### src/rtl/light_rx_controller_pkg.sv
// Shared definitions for the optical receive path: frame width, RX FSM encodings, FIFO depth.
package light_rx_controller_pkg;

  localparam int FRAME_SIZE    = 8;
  localparam int RX_FIFO_DEPTH = 4;

  typedef enum logic [2:0] {
    RX_OFF   = 3'd0,
    RX_FLUSH = 3'd1,
    RX_ARM   = 3'd2,
    RX_WAIT  = 3'd3,
    RX_CAPT  = 3'd4
  } rx_state_t;

endpackage

### src/rtl/light_rx_fifo.sv
// Small frame queue (FRAME_W x DEPTH) with push/pop, full/empty and a combinational head.
module light_rx_fifo #(
  parameter int FRAME_W = 8,
  parameter int DEPTH   = 4
) (
  input  logic               clock,
  input  logic               reset,
  input  logic               push,
  input  logic               pop,
  input  logic [FRAME_W-1:0] wdata,
  output logic [FRAME_W-1:0] head,
  output logic               full,
  output logic               empty
);

  localparam int AW = $clog2(DEPTH);
  localparam int CW = $clog2(DEPTH + 1);

  logic [DEPTH-1:0][FRAME_W-1:0] mem;
  logic [AW-1:0]                 wr_ptr, rd_ptr;
  logic [CW-1:0]                 count;
  logic                          do_push, do_pop;

  assign empty   = (count == '0);
  assign full    = (count == CW'(DEPTH));
  // A pop in the same cycle frees the slot, so a push into a full queue still lands.
  assign do_pop  = pop & ~empty;
  assign do_push = push & (~full | do_pop);
  assign head    = empty ? '0 : mem[rd_ptr];

  always_ff @(posedge clock) begin
    if (reset) begin
      wr_ptr <= '0;
      rd_ptr <= '0;
      count  <= '0;
    end else begin
      if (do_push) wr_ptr <= wr_ptr + AW'(1);
      if (do_pop)  rd_ptr <= rd_ptr + AW'(1);
      case ({do_push, do_pop})
        2'b10:   count <= count + CW'(1);
        2'b01:   count <= count - CW'(1);
        default: count <= count;
      endcase
    end
  end

  always_ff @(posedge clock) begin
    if (do_push) mem[wr_ptr] <= wdata;
  end

endmodule

### src/rtl/light_rx_controller.sv
// Optical RX sequencer: decoder reset ownership, frame capture on irq edge, queueing, drop counters.
// Optional even-parity frame check enabled by defining LIGHTIO_RX_PARITY_EN.
module light_rx_controller
  import light_rx_controller_pkg::*;
#(
  parameter int FRAME_W = FRAME_SIZE,
  parameter int DEPTH   = RX_FIFO_DEPTH,
  parameter int CNT_W   = 8
) (
  input  logic               clock,
  input  logic               reset,
  input  logic               enable,
  input  logic [FRAME_W-1:0] dec_data,
  input  logic               dec_irq,
  output logic               dec_reset,
  output logic [FRAME_W-1:0] out_data,
  output logic               out_valid,
  input  logic               out_ready,
  output logic [CNT_W-1:0]   overrun_count,
  output logic [CNT_W-1:0]   err_count
);

  rx_state_t state, state_nx;
  logic      irq_q, rise;
  logic      capt, par_ok, push_req, drop;
  logic      full, empty;

  assign rise = dec_irq & ~irq_q;

  always_ff @(posedge clock) begin
    if (reset) begin
      state <= RX_OFF;
      irq_q <= 1'b0;
    end else begin
      state <= state_nx;
      irq_q <= dec_irq;
    end
  end

  always_comb begin
    state_nx = state;
    case (state)
      RX_OFF:   if (enable) state_nx = RX_FLUSH;
      RX_FLUSH: state_nx = RX_ARM;
      RX_ARM:   if (rise) state_nx = RX_WAIT;
      RX_WAIT:  state_nx = RX_CAPT;
      RX_CAPT:  state_nx = RX_ARM;
      default:  state_nx = RX_OFF;
    endcase
    if (!enable) state_nx = RX_OFF;
  end

  assign dec_reset = reset | (state == RX_OFF) | (state == RX_FLUSH);

  // A frame still in flight when enable drops is abandoned, not pushed.
  assign capt = (state == RX_CAPT) & enable;

`ifdef LIGHTIO_RX_PARITY_EN
  assign par_ok = ~^dec_data;

  always_ff @(posedge clock) begin
    if (reset) err_count <= '0;
    else if (capt && !par_ok && err_count != '1) err_count <= err_count + CNT_W'(1);
  end
`else
  assign par_ok    = 1'b1;
  assign err_count = '0;
`endif

  assign push_req = capt & par_ok;
  // Full with a same-cycle pop is not a drop; full implies non-empty so out_ready alone decides.
  assign drop     = push_req & full & ~out_ready;

  always_ff @(posedge clock) begin
    if (reset) overrun_count <= '0;
    else if (drop && overrun_count != '1) overrun_count <= overrun_count + CNT_W'(1);
  end

  light_rx_fifo #(.FRAME_W(FRAME_W), .DEPTH(DEPTH)) u_fifo (
    .clock (clock),
    .reset (reset),
    .push  (push_req),
    .pop   (out_ready),
    .wdata (dec_data),
    .head  (out_data),
    .full  (full),
    .empty (empty)
  );

  assign out_valid = ~empty;

endmodule

### config.mk
export PLATFORM = ihp-sg13g2
export DESIGN_NAME = light_rx_controller
export DESIGN_NICKNAME = d
export VERILOG_FILES = /design/src/rtl/light_rx_controller_pkg.sv /design/src/rtl/light_rx_fifo.sv /design/src/rtl/light_rx_controller.sv
export SDC_FILE = /design/constraint.sdc
export NUM_CORES = 1
export LEC_CHECK = 0
export ABC_AREA = 1
export BUFFER_PORTS_ARGS = -buffer_cell sg13g2_buf_2
export CORE_ASPECT_RATIO = 1.5
export CORE_UTILIZATION = 28
export CTS_BUF_LIST = sg13g2_buf_2
export DETAILED_ROUTE_END_ITERATION = 10
export PLACE_DENSITY = 0.42
export SLEW_MARGIN = 30
export SYNTH_ARGS = -nofsm -noshare
export SYNTH_HDL_FRONTEND = slang
export SYNTH_SLANG_ARGS = --single-unit
### constraint.sdc
create_clock -name clock -period 1.45 [get_ports clock]
set_clock_uncertainty 0.05 [all_clocks]
set_input_delay 0 -clock clock [delete_from_list [all_inputs] [get_ports clock]]
set_output_delay 0 -clock clock [all_outputs]
set_load 0.1 [all_outputs]
# --- Word level (Yosys, flattened, before mapping) ---
# Index checks and enable logic that the tools add are counted.
totals:
  latchBits: 0
  mem_count: 0
  reg_bits: 51
  romBits: 0
  mem_bits_rw: 0
  out_inout_bits: 26
  in_bits: 13
  elab_cells: 57
classes:
  order_cmp: 3
  addsub: 5
  div: 0
  multipliers: 0
  bitwise: 14
  muxes: 9
  n_shift: 0
  reduce_logical: 7
  eq_ne: 9
op_table:
  columns: ["op", "n"]
  rows:
  - ["32-bit bitwise mux", 1]
  - ["8-bit 2-to-1 mux", 3]
  - ["8-bit binary-select mux with 2-bit select", 1]
  - ["8-bit demux with 2-bit select", 1]
  - ["3-bit case mux with 4 select lines", 1]
  - ["8-bit by 1-bit adder with 8-bit output, second input constant", 1]
  - ["8-bit != test, second input constant", 1]
  - ["1-bit AND", 6]
  - ["3-bit by 2-bit == test with 1-bit output, second input constant", 2]
  - ["3-bit == test, second input constant", 2]
  - ["3-bit logical NOT", 2]
  - ["2-bit by 3-bit less-than comparator with 1-bit output, second input constant", 2]
  - ["3-bit case mux with 2 select lines", 1]
  - ["1-bit inverter", 5]
  - ["2-bit by 1-bit adder with 2-bit output, second input constant", 2]
  - ["2-bit OR reduction", 2]
  - ["3-bit by 1-bit adder with 3-bit output, second input constant", 1]
  - ["3-bit by 1-bit == test with 1-bit output, second input constant", 1]
  - ["3-bit 2-to-1 mux", 1]
  - ["1-bit bitwise OR", 3]
  - ["3-bit by 1-bit subtractor with 3-bit output, second input constant", 1]
  - ["2-bit by 1-bit == test with 1-bit output, second input constant", 1]
  - ["2-bit == test, second input constant", 1]
  - ["2-bit by 1-bit greater-or-equal comparator with 1-bit output, second input constant", 1]
  - ["other kinds (3)", 4]

# --- Longest topological paths before layout ---
# Gate-level depths: netlist of run 1.
logic_depth:
  word_depth: 7
  ltp_mapped: 10

# --- Hierarchy ---
# Synthesis of run 1 repeated with hierarchy kept, for this count alone.
unflattened:
  hier_cells: 318
  hier_area_um2: 4829.9
modules_own_cells:
  columns: ["module", "area_each_um2", "instances", "cells_per_inst", "seq_area_each_um2"]
  rows:
  - ["light_rx_fifo", 3578.0, 1, 227, 1910.6]
  - ["light_rx_controller", 1251.9, 1, 91, 587.9]

# --- Least setup slack after synthesis of run 1 ---
# OpenSTA, ideal clock, no wires.
synth_path:
  path_kind: "register to output"
  from: "register u_fifo.count[0]"
  to: "output out_data[0]"
  n_path_buf: 0
  path_stages_with_launch: 5
  slack_ns: -0.078
  arrival_time_ns: 1.478
  required_ns: 1.400
  path_cell_list: "dfrbpq_1 nor2_2 nand2_1 inv_1 a21oi_1"
synth_between:
  elab_chain_cells: 2
synth_lines:
  columns: ["item", "line", "source"]
  rows:
  - ["from (decl)", "light_rx_fifo.sv:21", "logic [CW-1:0] count;"]
  - ["from (signal assigned)", "light_rx_fifo.sv:40", "2'b10: count <= count + CW'(1);"]
  - ["from (signal assigned)", "light_rx_fifo.sv:41", "2'b01: count <= count - CW'(1);"]
  - ["from (signal assigned)", "light_rx_fifo.sv:42", "default: count <= count;"]
  - ["3-bit logical NOT", "light_rx_fifo.sv:24", "assign empty = (count == '0);"]
  - ["8-bit 2-to-1 mux", "light_rx_fifo.sv:29", "assign head = empty ? '0 : mem[rd_ptr];"]
  - ["to (decl)", "light_rx_controller.sv:16", "output logic [FRAME_W-1:0] out_data,"]
# Every way passes these cells.

# --- Final worst setup path of run 1 ---
layout_path:
  from: "register u_fifo.rd_ptr[0]"
  to: "output out_data[4]"
layout_between:
  elab_chain_cells: 3
layout_lines:
  columns: ["item", "line", "source"]
  rows:
  - ["from (decl)", "light_rx_fifo.sv:20", "logic [AW-1:0] wr_ptr, rd_ptr;"]
  - ["from (signal assigned)", "light_rx_fifo.sv:38", "if (do_pop) rd_ptr <= rd_ptr + AW'(1);"]
  - ["8-bit binary-select mux with 2-bit select", "light_rx_fifo.sv:29", null]
  - ["8-bit 2-to-1 mux (implied by the code)", "light_rx_fifo.sv:29", null]
  - ["8-bit 2-to-1 mux", "light_rx_fifo.sv:29", null]
# Every way passes these cells. The select of a mux whose other input is x is not followed.

==> results.py, run 1 <==
metrics = {
    "sta": {
        "period_share_pct": 91.19,
        "final_setup_violations": 0,
        "timing.slew.headroom_pct": 89.78,
        "final-hold-violation-count": 0,
        "fanout_violations": 0,
        "final.setup.tns_ps": 0,
        "maxSlewViolCount": 0,
        "setup_repair_after_global_routing_missed_its_margin": "yes",
        "worst_pin_slew_ps": 256.4,
        "finalWorstPathRequiredPeriod_ps": 1322,
        "timing.fmax_ghz": 0.7563,
    },
    "power": {
        "total_power_mw": 2.751,
        "power_leakage_nw": 670.3,
        "vdd.ir_drop.worst_uv": 2581,
        "power.density_cell_area_nw_per_um2": 480.8,
    },
    "setup_path": {
        "cp_data_arrival_time_ps": 1270,
        "crit_path_cell_trace": "inv_2 > buf_2 > buf_1 > nand2b_1 > nand3_1 > a21oi_1 > buf_8",
        "maximum_fanout_encountered_on_the_critical_timing_path": 8,
        "cp.required_ps": 1400,
        "timing.reg2reg.worst_path_depth": 6,
        "nature_of_the_critical_path_startpoint": "flop",
        "timing.setup.critical_path_class": "reg2out",
        "worstReg2RegEnd": "overrun_count[4]",
        "buffer_and_inverter_count_on_the_worst_path": 4,
        "critical_path.reg2reg.startpoint": "overrun_count[1]",
        "worst-r2r-setup-slack_ps": 170,
        "crit_path_top_delay_cell": "sg13g2_dfrbpq_1",
        "cpPeakStageDelay_ps": 230,
        "critical_path_cell_count": 7,
        "worst_setup_path_endpoint": "out_data[4]",
        "cp-end-kind": "primary output",
        "worst_path_dominant_cell_family": "buffers and inverters",
        "cp-startpoint": "u_fifo.rd_ptr[0]",
    },
    "route": {
        "metal2Wirelength_um": 5031,
        "wl_metal3_um": 3810,
        "dr.pass1.iters": 4,
        "postRouteWirelength_um": 8908,
        "detailroute.wirelength.metal4_um": 66,
        "vias_per_cell": 5.054,
        "number_of_design_rule_violations_left_by_the_first_detailed_router_iteration": 84,
        "wl_per_cell_um": 20.91,
        "post-route-drc-count": 0,
        "detailroute.via_count": 2153,
        "drt.antenna.violating_nets": 0,
    },
    "placed_design": {
        "placed_area_um2": 5343,
        "gp_congestion": 0.4901,
        "placed_cells_incl_taps": 399,
        "io_buffer_count": 30,
        "detailed_place_hpwl_um": 6853,
    },
    "global_route": {
        "vias_in_the_first_global_route": 2206,
        "grt_pass1_wl_um": 14340,
        "grtUsageTotal_pct": 4.888,
        "antenna_found_initial": 0,
        "grt_overflow_total": 0,
        "pin_count_of_the_biggest_net_entering_global_routing": 9,
    },
    "die": {
        "initial_core_util_pct": 28.67,
        "tap_cells": 0,
        "ioPinCount": 39,
        "die_height_um": 193.2,
        "fp.dieW_um": 140.5,
        "placeableCoreArea_um2": 16290,
        "floorplan.die_area_um2": 27130,
        "placementRows": 41,
    },
    "logic_synthesis": {
        "yosys_warnings": 1,
        "synth_sequential_area_ratio_pct": 53.50,
        "synth_cells": 310,
        "yosysUniqueCellTypes": 24,
        "postSynthAreaPerCell_um2": 15.07,
        "synth_area_um2": 4670,
        "synth_seq_cells": 51,
    },
    "layout": {
        "nets": 436,
        "antennaDiodeCount": 0,
        "area_growth_pct": 22.49,
        "most-common-layout-cells": "51 x sg13g2_tiehi, 50 x sg13g2_dfrbpq_1, 46 x sg13g2_nand2_1",
        "drive_above_1_share_pct": 14.79,
        "final-instance-count-excl-fill": 426,
        "fin_area_um2": 5721,
        "layout_commonest_cell": "sg13g2_tiehi",
    },
    "clocking": {
        "cts_max_path_buffers": 2,
        "cts.htree.levels": 3,
        "clk_latency_ps": 280,
        "clock_tree_root_driver_cell": "sg13g2_buf_2",
        "clock_sink_count": 51,
        "tritoncts": "built",
        "number_of_buffers_inserted_during_clock_tree_synthesis": 9,
        "cts.clk_slew.worst_paths_ps": 80,
    },
    "status": {
        "status": "finished clean",
    },
    "min_path": {
        "hold_start": "reset",
        "min-delay-path-class": "in2reg",
    },
    "run": {
        "max-cap-violations": 0,
    },
}
registers in the layout (all words and copies together) (netlist names):
name           cells
irq_q              1
u_fifo.count       3
u_fifo.wr_ptr      2
overrun_count      8
state              3
u_fifo.mem        32
u_fifo.rd_ptr      2
timing repair:
item	in CTS	in global routing
pin swaps	0	0
setup buffers	0	0
hold buffers	13	0
endpoints found under the hold margin	43	0
setup endpoints to repair	3	5
gates resized for setup	4	5
tightest hold or removal path, delay by kind of cell:
family	cells	cell delay [ps]
simple gates	1	50
buf+inv	2	450
area by class of cell:
| cell class | instances | area (um^2) |
|---|---|---|
| Fill cell | 1121 | 10570 |
| Clock inverter | 5 | 27.22 |
| Sequential cell | 51 | 2500 |
| Inverter | 37 | 210.5 |
| Tie cell | 59 | 428.2 |
| Multi-Input combinational cell | 203 | 1789 |
| Clock buffer | 9 | 81.65 |
| Timing Repair Buffer | 62 | 684.0 |
where the power goes:
group          switching [mW]  internal, mW  total (mW)
Combinational           0.265         0.103       0.368
Sequential             0.0137          1.92        1.93
Clock                   0.317         0.134       0.452
metrics by stage:
| step | worst slack, ps | util, % | hold slack (ps) |
|---|---|---|---|
| after floorplan | -78.50 | - | 39.89 |
| after global placement | 200.9 | 32.80 | 113.6 |
| after detailed placement | 204.5 | 32.80 | 110.6 |
| after CTS | 46.49 | 34.88 | 182.1 |
| after global routing | -35.52 | 35.12 | 163.4 |
| final | 127.7 | 35.12 | 191.7 |
worst min path at each step:
stage                             to  cells past startpoint
floorplan                      irq_q                      1
detailed placement             irq_q                      2
CTS                 u_fifo.rd_ptr[0]                      3
finish              u_fifo.rd_ptr[0]                      3
global placement               irq_q                      2
global route        u_fifo.rd_ptr[0]                      3
metal layers:
| layer | vias to the layer above | part of all wire, % | track usage, % |
|---|---|---|---|
| Metal1 | 1202 | - | - |
| Metal2 | 937 | 56 | 13.10 |
| Metal5 | - | 0 | 0 |
| Metal4 | 0 | 0.74 | 0 |
| Metal3 | 14 | 43 | 7.165 |
Yosys cell counts, drive strengths merged:
cell	number	area share [%]
nor4	1	0.23
tielo	1	0.16
inv	37	4.5
nand2	52	8.5
nand3	18	3.5
nor3	10	2.3
nor2	28	4.7
tiehi	1	0.16
nand2b	17	3.3
nor2b	3	0.66
a221oi	1	0.31
o21ai	35	6.8
a21oi	33	6.4
buf	17	3.4
dfrbpq	51	53
xnor2	5	1.6
cells by family after synthesis:
| logic type | after synthesis | share of synthesized area, % |
|---|---|---|
| other | 2 | 0.3108 |
| buffers and inverters | 54 | 7.887 |
| AOI/OAI and AO/OA | 69 | 13.52 |
| and+or+nand+nor | 129 | 23.23 |
| xor gates and xnor gates | 5 | 1.554 |
| DFF | 51 | 53.50 |
Note: power is estimated with default switching activity, not from simulation.
==> run 2: changes to the inputs <==
Clock period 1.45 ns to 1.55 ns, I/O delays scaled along.
==> run 2 against run 1 <==
Against the previous run:
- total power shrank 6.8%
- critical endpoint is now out_data[7]
- via count shrank 1.5%
- critical path type unchanged
- critical path depth shrank 1
- cell area shrank 0.79%
- sequential power shrank 6%
- routed wire length shrank 4.1%
- flip-flop and latch count is the same
- worst setup slack gained 79 ps
- clock-buffer cell count is the same
- final cell count shrank 0.70%
- non-clock buffer count shrank 3
- largest cell class unchanged
- combinational power shrank 9.0%
==> results.py, run 2 (synthesized netlist as in run 1, its figures left out) <==
metrics = {
    "sta": {
        "maxSlewViolCount": 0,
        "timing.fmax_ghz": 0.7443,
        "fanout_violations": 0,
        "final.setup.tns_ps": 0,
        "timing.slew.headroom_pct": 90.64,
        "final-hold-violation-count": 0,
        "setup_repair_after_global_routing_missed_its_margin": "no",
        "finalWorstPathRequiredPeriod_ps": 1344,
        "worst_pin_slew_ps": 234.7,
        "final_setup_violations": 0,
        "period_share_pct": 86.68,
    },
    "route": {
        "postRouteWirelength_um": 8545,
        "wl_per_cell_um": 20.20,
        "number_of_design_rule_violations_left_by_the_first_detailed_router_iteration": 98,
        "post-route-drc-count": 0,
        "drt.antenna.violating_nets": 0,
        "detailroute.via_count": 2121,
        "vias_per_cell": 5.014,
        "dr.pass1.iters": 4,
    },
    "clocking": {
        "clk_latency_ps": 290,
        "cts_max_path_buffers": 2,
        "cts.clk_slew.worst_paths_ps": 90,
        "tritoncts": "built",
        "clock_sink_count": 51,
        "post-cts-setup-buffers": 0,
        "cts.htree.levels": 3,
        "clock_tree_root_driver_cell": "sg13g2_buf_2",
        "number_of_buffers_inserted_during_clock_tree_synthesis": 9,
    },
    "setup_path": {
        "cp_data_arrival_time_ps": 1290,
        "worst_path_dominant_cell_family": "buffers and inverters",
        "cpPeakStageDelay_ps": 250,
        "maximum_fanout_encountered_on_the_critical_timing_path": 8,
        "nature_of_the_critical_path_startpoint": "flop",
        "cp.required_ps": 1500,
        "worst-r2r-setup-slack_ps": 310,
        "buffer_and_inverter_count_on_the_worst_path": 3,
        "crit_path_cell_trace": "inv_1 > buf_1 > a21oi_1 > o21ai_1 > a21oi_1 > buf_2",
        "crit_path_top_delay_cell": "sg13g2_buf_2",
        "crit_path_frequent_cell": "sg13g2_a21oi_1",
        "timing.setup.critical_path_class": "reg2out",
        "cp-end-kind": "primary output",
    },
    "placed_design": {
        "gp_congestion": 0.4981,
        "io_buffer_count": 30,
        "detailed_place_hpwl_um": 6681,
        "placed_cells_incl_taps": 396,
        "placed_area_um2": 5313,
    },
    "global_route": {
        "grt_overflow_total": 0,
        "antenna_found_initial": 0,
        "grtUsageTotal_pct": 4.642,
        "pin_count_of_the_biggest_net_entering_global_routing": 9,
        "vias_in_the_first_global_route": 2166,
        "grt_pass1_wl_um": 13590,
    },
    "die": {
        "fp.dieW_um": 140.5,
        "placementRows": 41,
        "placeableCoreArea_um2": 16290,
        "die_height_um": 193.2,
        "floorplan.die_area_um2": 27130,
        "initial_core_util_pct": 28.67,
        "tap_cells": 0,
        "ioPinCount": 39,
    },
    "layout": {
        "final-instance-count-excl-fill": 423,
        "area_growth_pct": 21.52,
        "antennaDiodeCount": 0,
        "largest_reg_flops": 32,
        "layout.core_utilization_pct": 34.84,
        "most-common-layout-cells": "51 x sg13g2_dfrbpq_1, 51 x sg13g2_tiehi, 46 x sg13g2_nand2_1",
        "fin_area_um2": 5675,
        "max_flop_register": "u_fifo.mem",
        "nets": 433,
        "drive_above_1_share_pct": 13.95,
        "registers_with_the_most_flip_flops": "u_fifo.mem (32), overrun_count (8)",
        "fillers": 1115,
    },
    "status": {
        "status": "finished clean",
    },
    "power": {
        "power.density_cell_area_nw_per_um2": 451.7,
        "vdd.ir_drop.worst_uv": 3232,
        "power_leakage_nw": 672.1,
    },
    "min_path": {
        "min-delay-path-class": "in2reg",
    },
    "run": {
        "max-cap-violations": 0,
    },
}
run 2: repair_timing:
| action | 4_1_cts | 5_1_grt |
|---|---|---|
| hold buffers | 13 | 0 |
| endpoints found under the setup margin | 0 | 3 |
| gates resized for setup | 0 | 7 |
| hold endpoints to repair | 48 | 0 |
run 2: final cells by class:
class | count | area [um^2] | share of cell area (%)
tie | 59 | 428.2 | 7.545
sequential | 51 | 2498 | 44.02
inverter | 37 | 208.7 | 3.676
timing repair buffer | 59 | 636.9 | 11.22
clock inverter | 5 | 27.22 | 0.4795
multi-input combinational | 203 | 1794 | 31.62
clock buffer | 9 | 81.65 | 1.439
run 2: path summary, 6_finish.rpt:
| kind | start | end | cells past startpoint |
|---|---|---|---|
| setup / recovery | u_fifo.rd_ptr[0] | out_data[7] | 6 |
| hold / removal | reset | overrun_count[2] | 3 |
| setup reg to reg | state[0] | u_fifo.mem[15] | 8 |
| hold reg to reg | state[2] | state[0] | 1 |
run 2: power by group:
part | switching (mW) | internal, mW
Clock | 0.298 | 0.125
Combinational | 0.243 | 0.0912
Sequential | 0.0118 | 1.79
Total | 0.553 | 2.01
run 2: worst reg2reg max path: stages, from the launching register on:
cell	delay, ps
sg13g2_dfrbpq_1	240
sg13g2_nor2_1	100
sg13g2_nand2_2	120
sg13g2_nor2_2	110
sg13g2_nand2_2	70
sg13g2_inv_1	70
sg13g2_nand2_2	90
sg13g2_buf_1	160
sg13g2_o21ai_1	110
run 2: per-stage QoR:
step | total power [mW] | hold WS, ps | worst slack (ps)
2_1_floorplan | 2.087 | 39.89 | 21.50
3_3_place_gp | 2.155 | 122.3 | 332.9
3_5_place_dp | 2.156 | 120.4 | 320.5
4_1_cts | 2.585 | 189.9 | 49.87
5_1_grt | 2.673 | 180.3 | 3.478
6_report | 2.564 | 200.0 | 206.4
run 2: layer usage:
| metal | up-vias | routed length, um | track usage (%) |
|---|---|---|---|
| Metal2 | 905 | 4834 | 12.36 |
| Metal3 | 22 | 3639 | 6.865 |
| Metal5 | - | 0 | 0 |
| Metal1 | 1194 | - | - |
| Metal4 | 0 | 71 | 0 |
==> run 3: changes to the inputs <==
Settings changed: ABC_AREA 1 to default, CTS_BUF_LIST sg13g2_buf_2 to default.
==> run 3 against run 2 <==
Against the previous run:
- combinational power is 63% lower
- fmax fell by 1.6%
- clock power grew 82%
- via count decreased by 20%
- final cell count fell by 25%
- non-clock buffer count is 5 lower
- register-to-register slack got worse by 40 ps
- area after synthesis fell by 1.8%
- first-iteration DRC count shrank 72%
- synthesized cell count shrank 31%
- largest cell class unchanged
- largest power group unchanged
- highest routed layer unchanged
==> results.py, run 3 <==
metrics = {
    "status": {
        "status": "finished clean",
    },
    "clocking": {
        "cts.clk_slew.worst_paths_ps": 30,
        "cts.repair.resized": 0,
        "cts_max_path_buffers": 2,
        "clock_sink_count": 51,
        "cts.htree.levels": 3,
        "number_of_buffers_inserted_during_clock_tree_synthesis": 9,
        "clk_latency_ps": 180,
        "clock_tree_root_driver_cell": "sg13g2_buf_8",
        "tritoncts": "built",
    },
    "setup_path": {
        "worst-r2r-setup-slack_ps": 270,
        "cp-end-kind": "primary output",
        "timing.setup.critical_path_class": "reg2out",
        "maximum_fanout_encountered_on_the_critical_timing_path": 6,
        "nature_of_the_critical_path_startpoint": "flop",
        "cp.required_ps": 1500,
        "cp_data_arrival_time_ps": 1320,
    },
    "sta": {
        "final.setup.tns_ps": 0,
        "timing.slew.headroom_pct": 86.50,
        "setup_repair_after_global_routing_missed_its_margin": "no",
        "final_setup_violations": 0,
        "postLayoutSetupSlackWorst_ps": 184.1,
        "final-hold-violation-count": 0,
        "fanout_violations": 0,
        "final.hold.worst_slack_ps": 14.85,
        "maxSlewViolCount": 0,
        "timing.fmax_ghz": 0.7321,
        "finalWorstPathRequiredPeriod_ps": 1366,
        "worst_pin_slew_ps": 338.5,
        "period_share_pct": 88.12,
    },
    "logic_synthesis": {
        "cell_with_the_most_instances_after_synthesis": "sg13g2_dfrbpq_1",
        "synthFlopType": "sg13g2_dfrbpq_1",
        "yosysUniqueCellTypes": 30,
        "synth_area_um2": 4587,
        "synthDominantCellAreaShare_pct": 54.47,
        "synth_cells": 213,
        "synth.area.top_cells": "sg13g2_dfrbpq_1 54%, sg13g2_mux2_1 13%, sg13g2_mux4_1 6.6%",
        "synthDominantAreaCellType": "sg13g2_dfrbpq_1",
        "top_post_synthesis_cells_by_count": "51 x sg13g2_dfrbpq_1, 33 x sg13g2_mux2_1, 15 x sg13g2_nor2_1",
        "synth_seq_cells": 51,
        "synth_sequential_area_ratio_pct": 54.47,
        "yosys_warnings": 1,
        "postSynthAreaPerCell_um2": 21.53,
    },
    "power": {
        "power_leakage_nw": 682.4,
        "power.density_cell_area_nw_per_um2": 483.0,
        "vdd.ir_drop.worst_uv": 2898,
        "total_power_mw": 2.704,
    },
    "die": {
        "placeableCoreArea_um2": 16140,
        "placementRows": 41,
        "initial_core_util_pct": 28.41,
        "tap_cells": 0,
        "fp.dieW_um": 139.5,
        "floorplan.die_area_um2": 26750,
        "ioPinCount": 39,
        "die_height_um": 191.8,
    },
    "layout": {
        "registers_with_the_most_flip_flops": "u_fifo.mem (32), overrun_count (8)",
        "area_growth_pct": 22.07,
        "most-common-layout-cells": "51 x sg13g2_dfrbpq_1, 51 x sg13g2_tiehi, 35 x sg13g2_buf_2",
        "largest_reg_flops": 32,
        "drive_above_1_share_pct": 15.67,
        "max_flop_register": "u_fifo.mem",
        "nets": 329,
        "antennaDiodeCount": 0,
        "fin_area_um2": 5599,
    },
    "placed_design": {
        "io_buffer_count": 30,
        "detailed_place_hpwl_um": 5768,
        "worst_slack_at_placement_ps": 278.9,
        "gp_congestion": 0.4596,
        "placed_area_um2": 5196,
    },
    "route": {
        "detailroute.via_count": 1704,
        "wl_per_cell_um": 24.62,
        "drt.antenna.violating_nets": 0,
        "post-route-drc-count": 0,
        "postRouteWirelength_um": 7854,
        "number_of_design_rule_violations_left_by_the_first_detailed_router_iteration": 27,
        "dr.pass1.iters": 4,
        "vias_per_cell": 5.342,
    },
    "global_route": {
        "metal4_capacity_usage_during_global_routing_pct": 0,
        "grtUsagemetal3_pct": 6.545,
        "grt_pass1_wl_um": 12450,
        "pin_count_of_the_biggest_net_entering_global_routing": 9,
        "groute.layer.metal2.usage_pct": 11.43,
        "busiest_layer": "Metal2",
        "vias_in_the_first_global_route": 1843,
        "antenna_found_initial": 0,
        "grt_overflow_total": 0,
        "grtUsageTotal_pct": 4.342,
    },
    "min_path": {
        "min-delay-path-class": "in2reg",
    },
    "run": {
        "max-cap-violations": 0,
    },
}
run 3: cell count changes in the layout (fill, tap and decap cells not counted), sizes merged, moves of 8 or more:
| cell | change |
|---|---|
| nand3 | -12 |
| nor2b | +8 |
| nand2 | -40 |
| nand2b | -15 |
| mux4 | +8 |
| o21ai | -33 |
| mux2 | +33 |
| inv | -31 |
| nor2 | -13 |
| a21oi | -26 |
run 3: repair_timing:
item                                   in CTS  in global routing
setup buffers                               0                  0
hold buffers                               10                  0
endpoints found under the hold margin      36                  0
run 3: cell families (layout without fill, tap and decap cells):
kind of cell | after synthesis | after routing | share of synthesized area (%)
and+or+nand+nor | 74 | 74 | 15.47
DFF | 51 | 51 | 54.47
muxes | 41 | 41 | 19.70
buffers and inverters | 25 | 74 | 4.786
AOI/OAI and AO/OA | 10 | 10 | 2.097
xor gates and xnor gates | 10 | 10 | 3.165
other | 2 | 59 | 0.3165
run 3: metrics by stage:
stage,utilization (%),std cells
after floorplan,-,270
after global placement,32.19,295
after detailed placement,32.19,295
after global routing,34.69,319
after CTS,34.69,319
final,34.69,319
run 3: final cells by class:
class / instances / area (um^2)
Timing Repair Buffer: 54 / 546.1
Tie cell: 59 / 428.2
Fill cell: 1046 / 10540
Sequential cell: 51 / 2498
Multi-Input combinational cell: 135 / 1854
Clock buffer: 9 / 212.3
Inverter: 6 / 32.66
Clock inverter: 5 / 27.22
run 3: critical path, cell delays in order, from the launching register on:
cell,delay [ps]
sg13g2_dfrbpq_1,340
sg13g2_buf_2,240
sg13g2_mux4_1,260
sg13g2_nor2b_1,80
sg13g2_buf_2,210
run 3: layer usage:
metal   share of wire, %  wire (um)
Metal3                42       3309
Metal2                57       4474
Metal5                 0          0
Metal4              0.89         70
run 3: where the power goes:
| part | internal [mW] | switching (mW) |
|---|---|---|
| Clock | 0.437 | 0.334 |
| Combinational | 0.0460 | 0.0783 |
| Sequential | 1.80 | 0.00700 |
| Total | 2.28 | 0.419 |
run 3: worst paths after layout:
| path | start | to | cells past startpoint |
|---|---|---|---|
| setup / recovery | u_fifo.rd_ptr[0] | out_data[0] | 4 |
| hold / removal | reset | overrun_count[4] | 3 |
| setup reg to reg | state[2] | u_fifo.mem[10] | 6 |
| hold reg to reg | u_fifo.mem[27] | u_fifo.mem[27] | 1 |
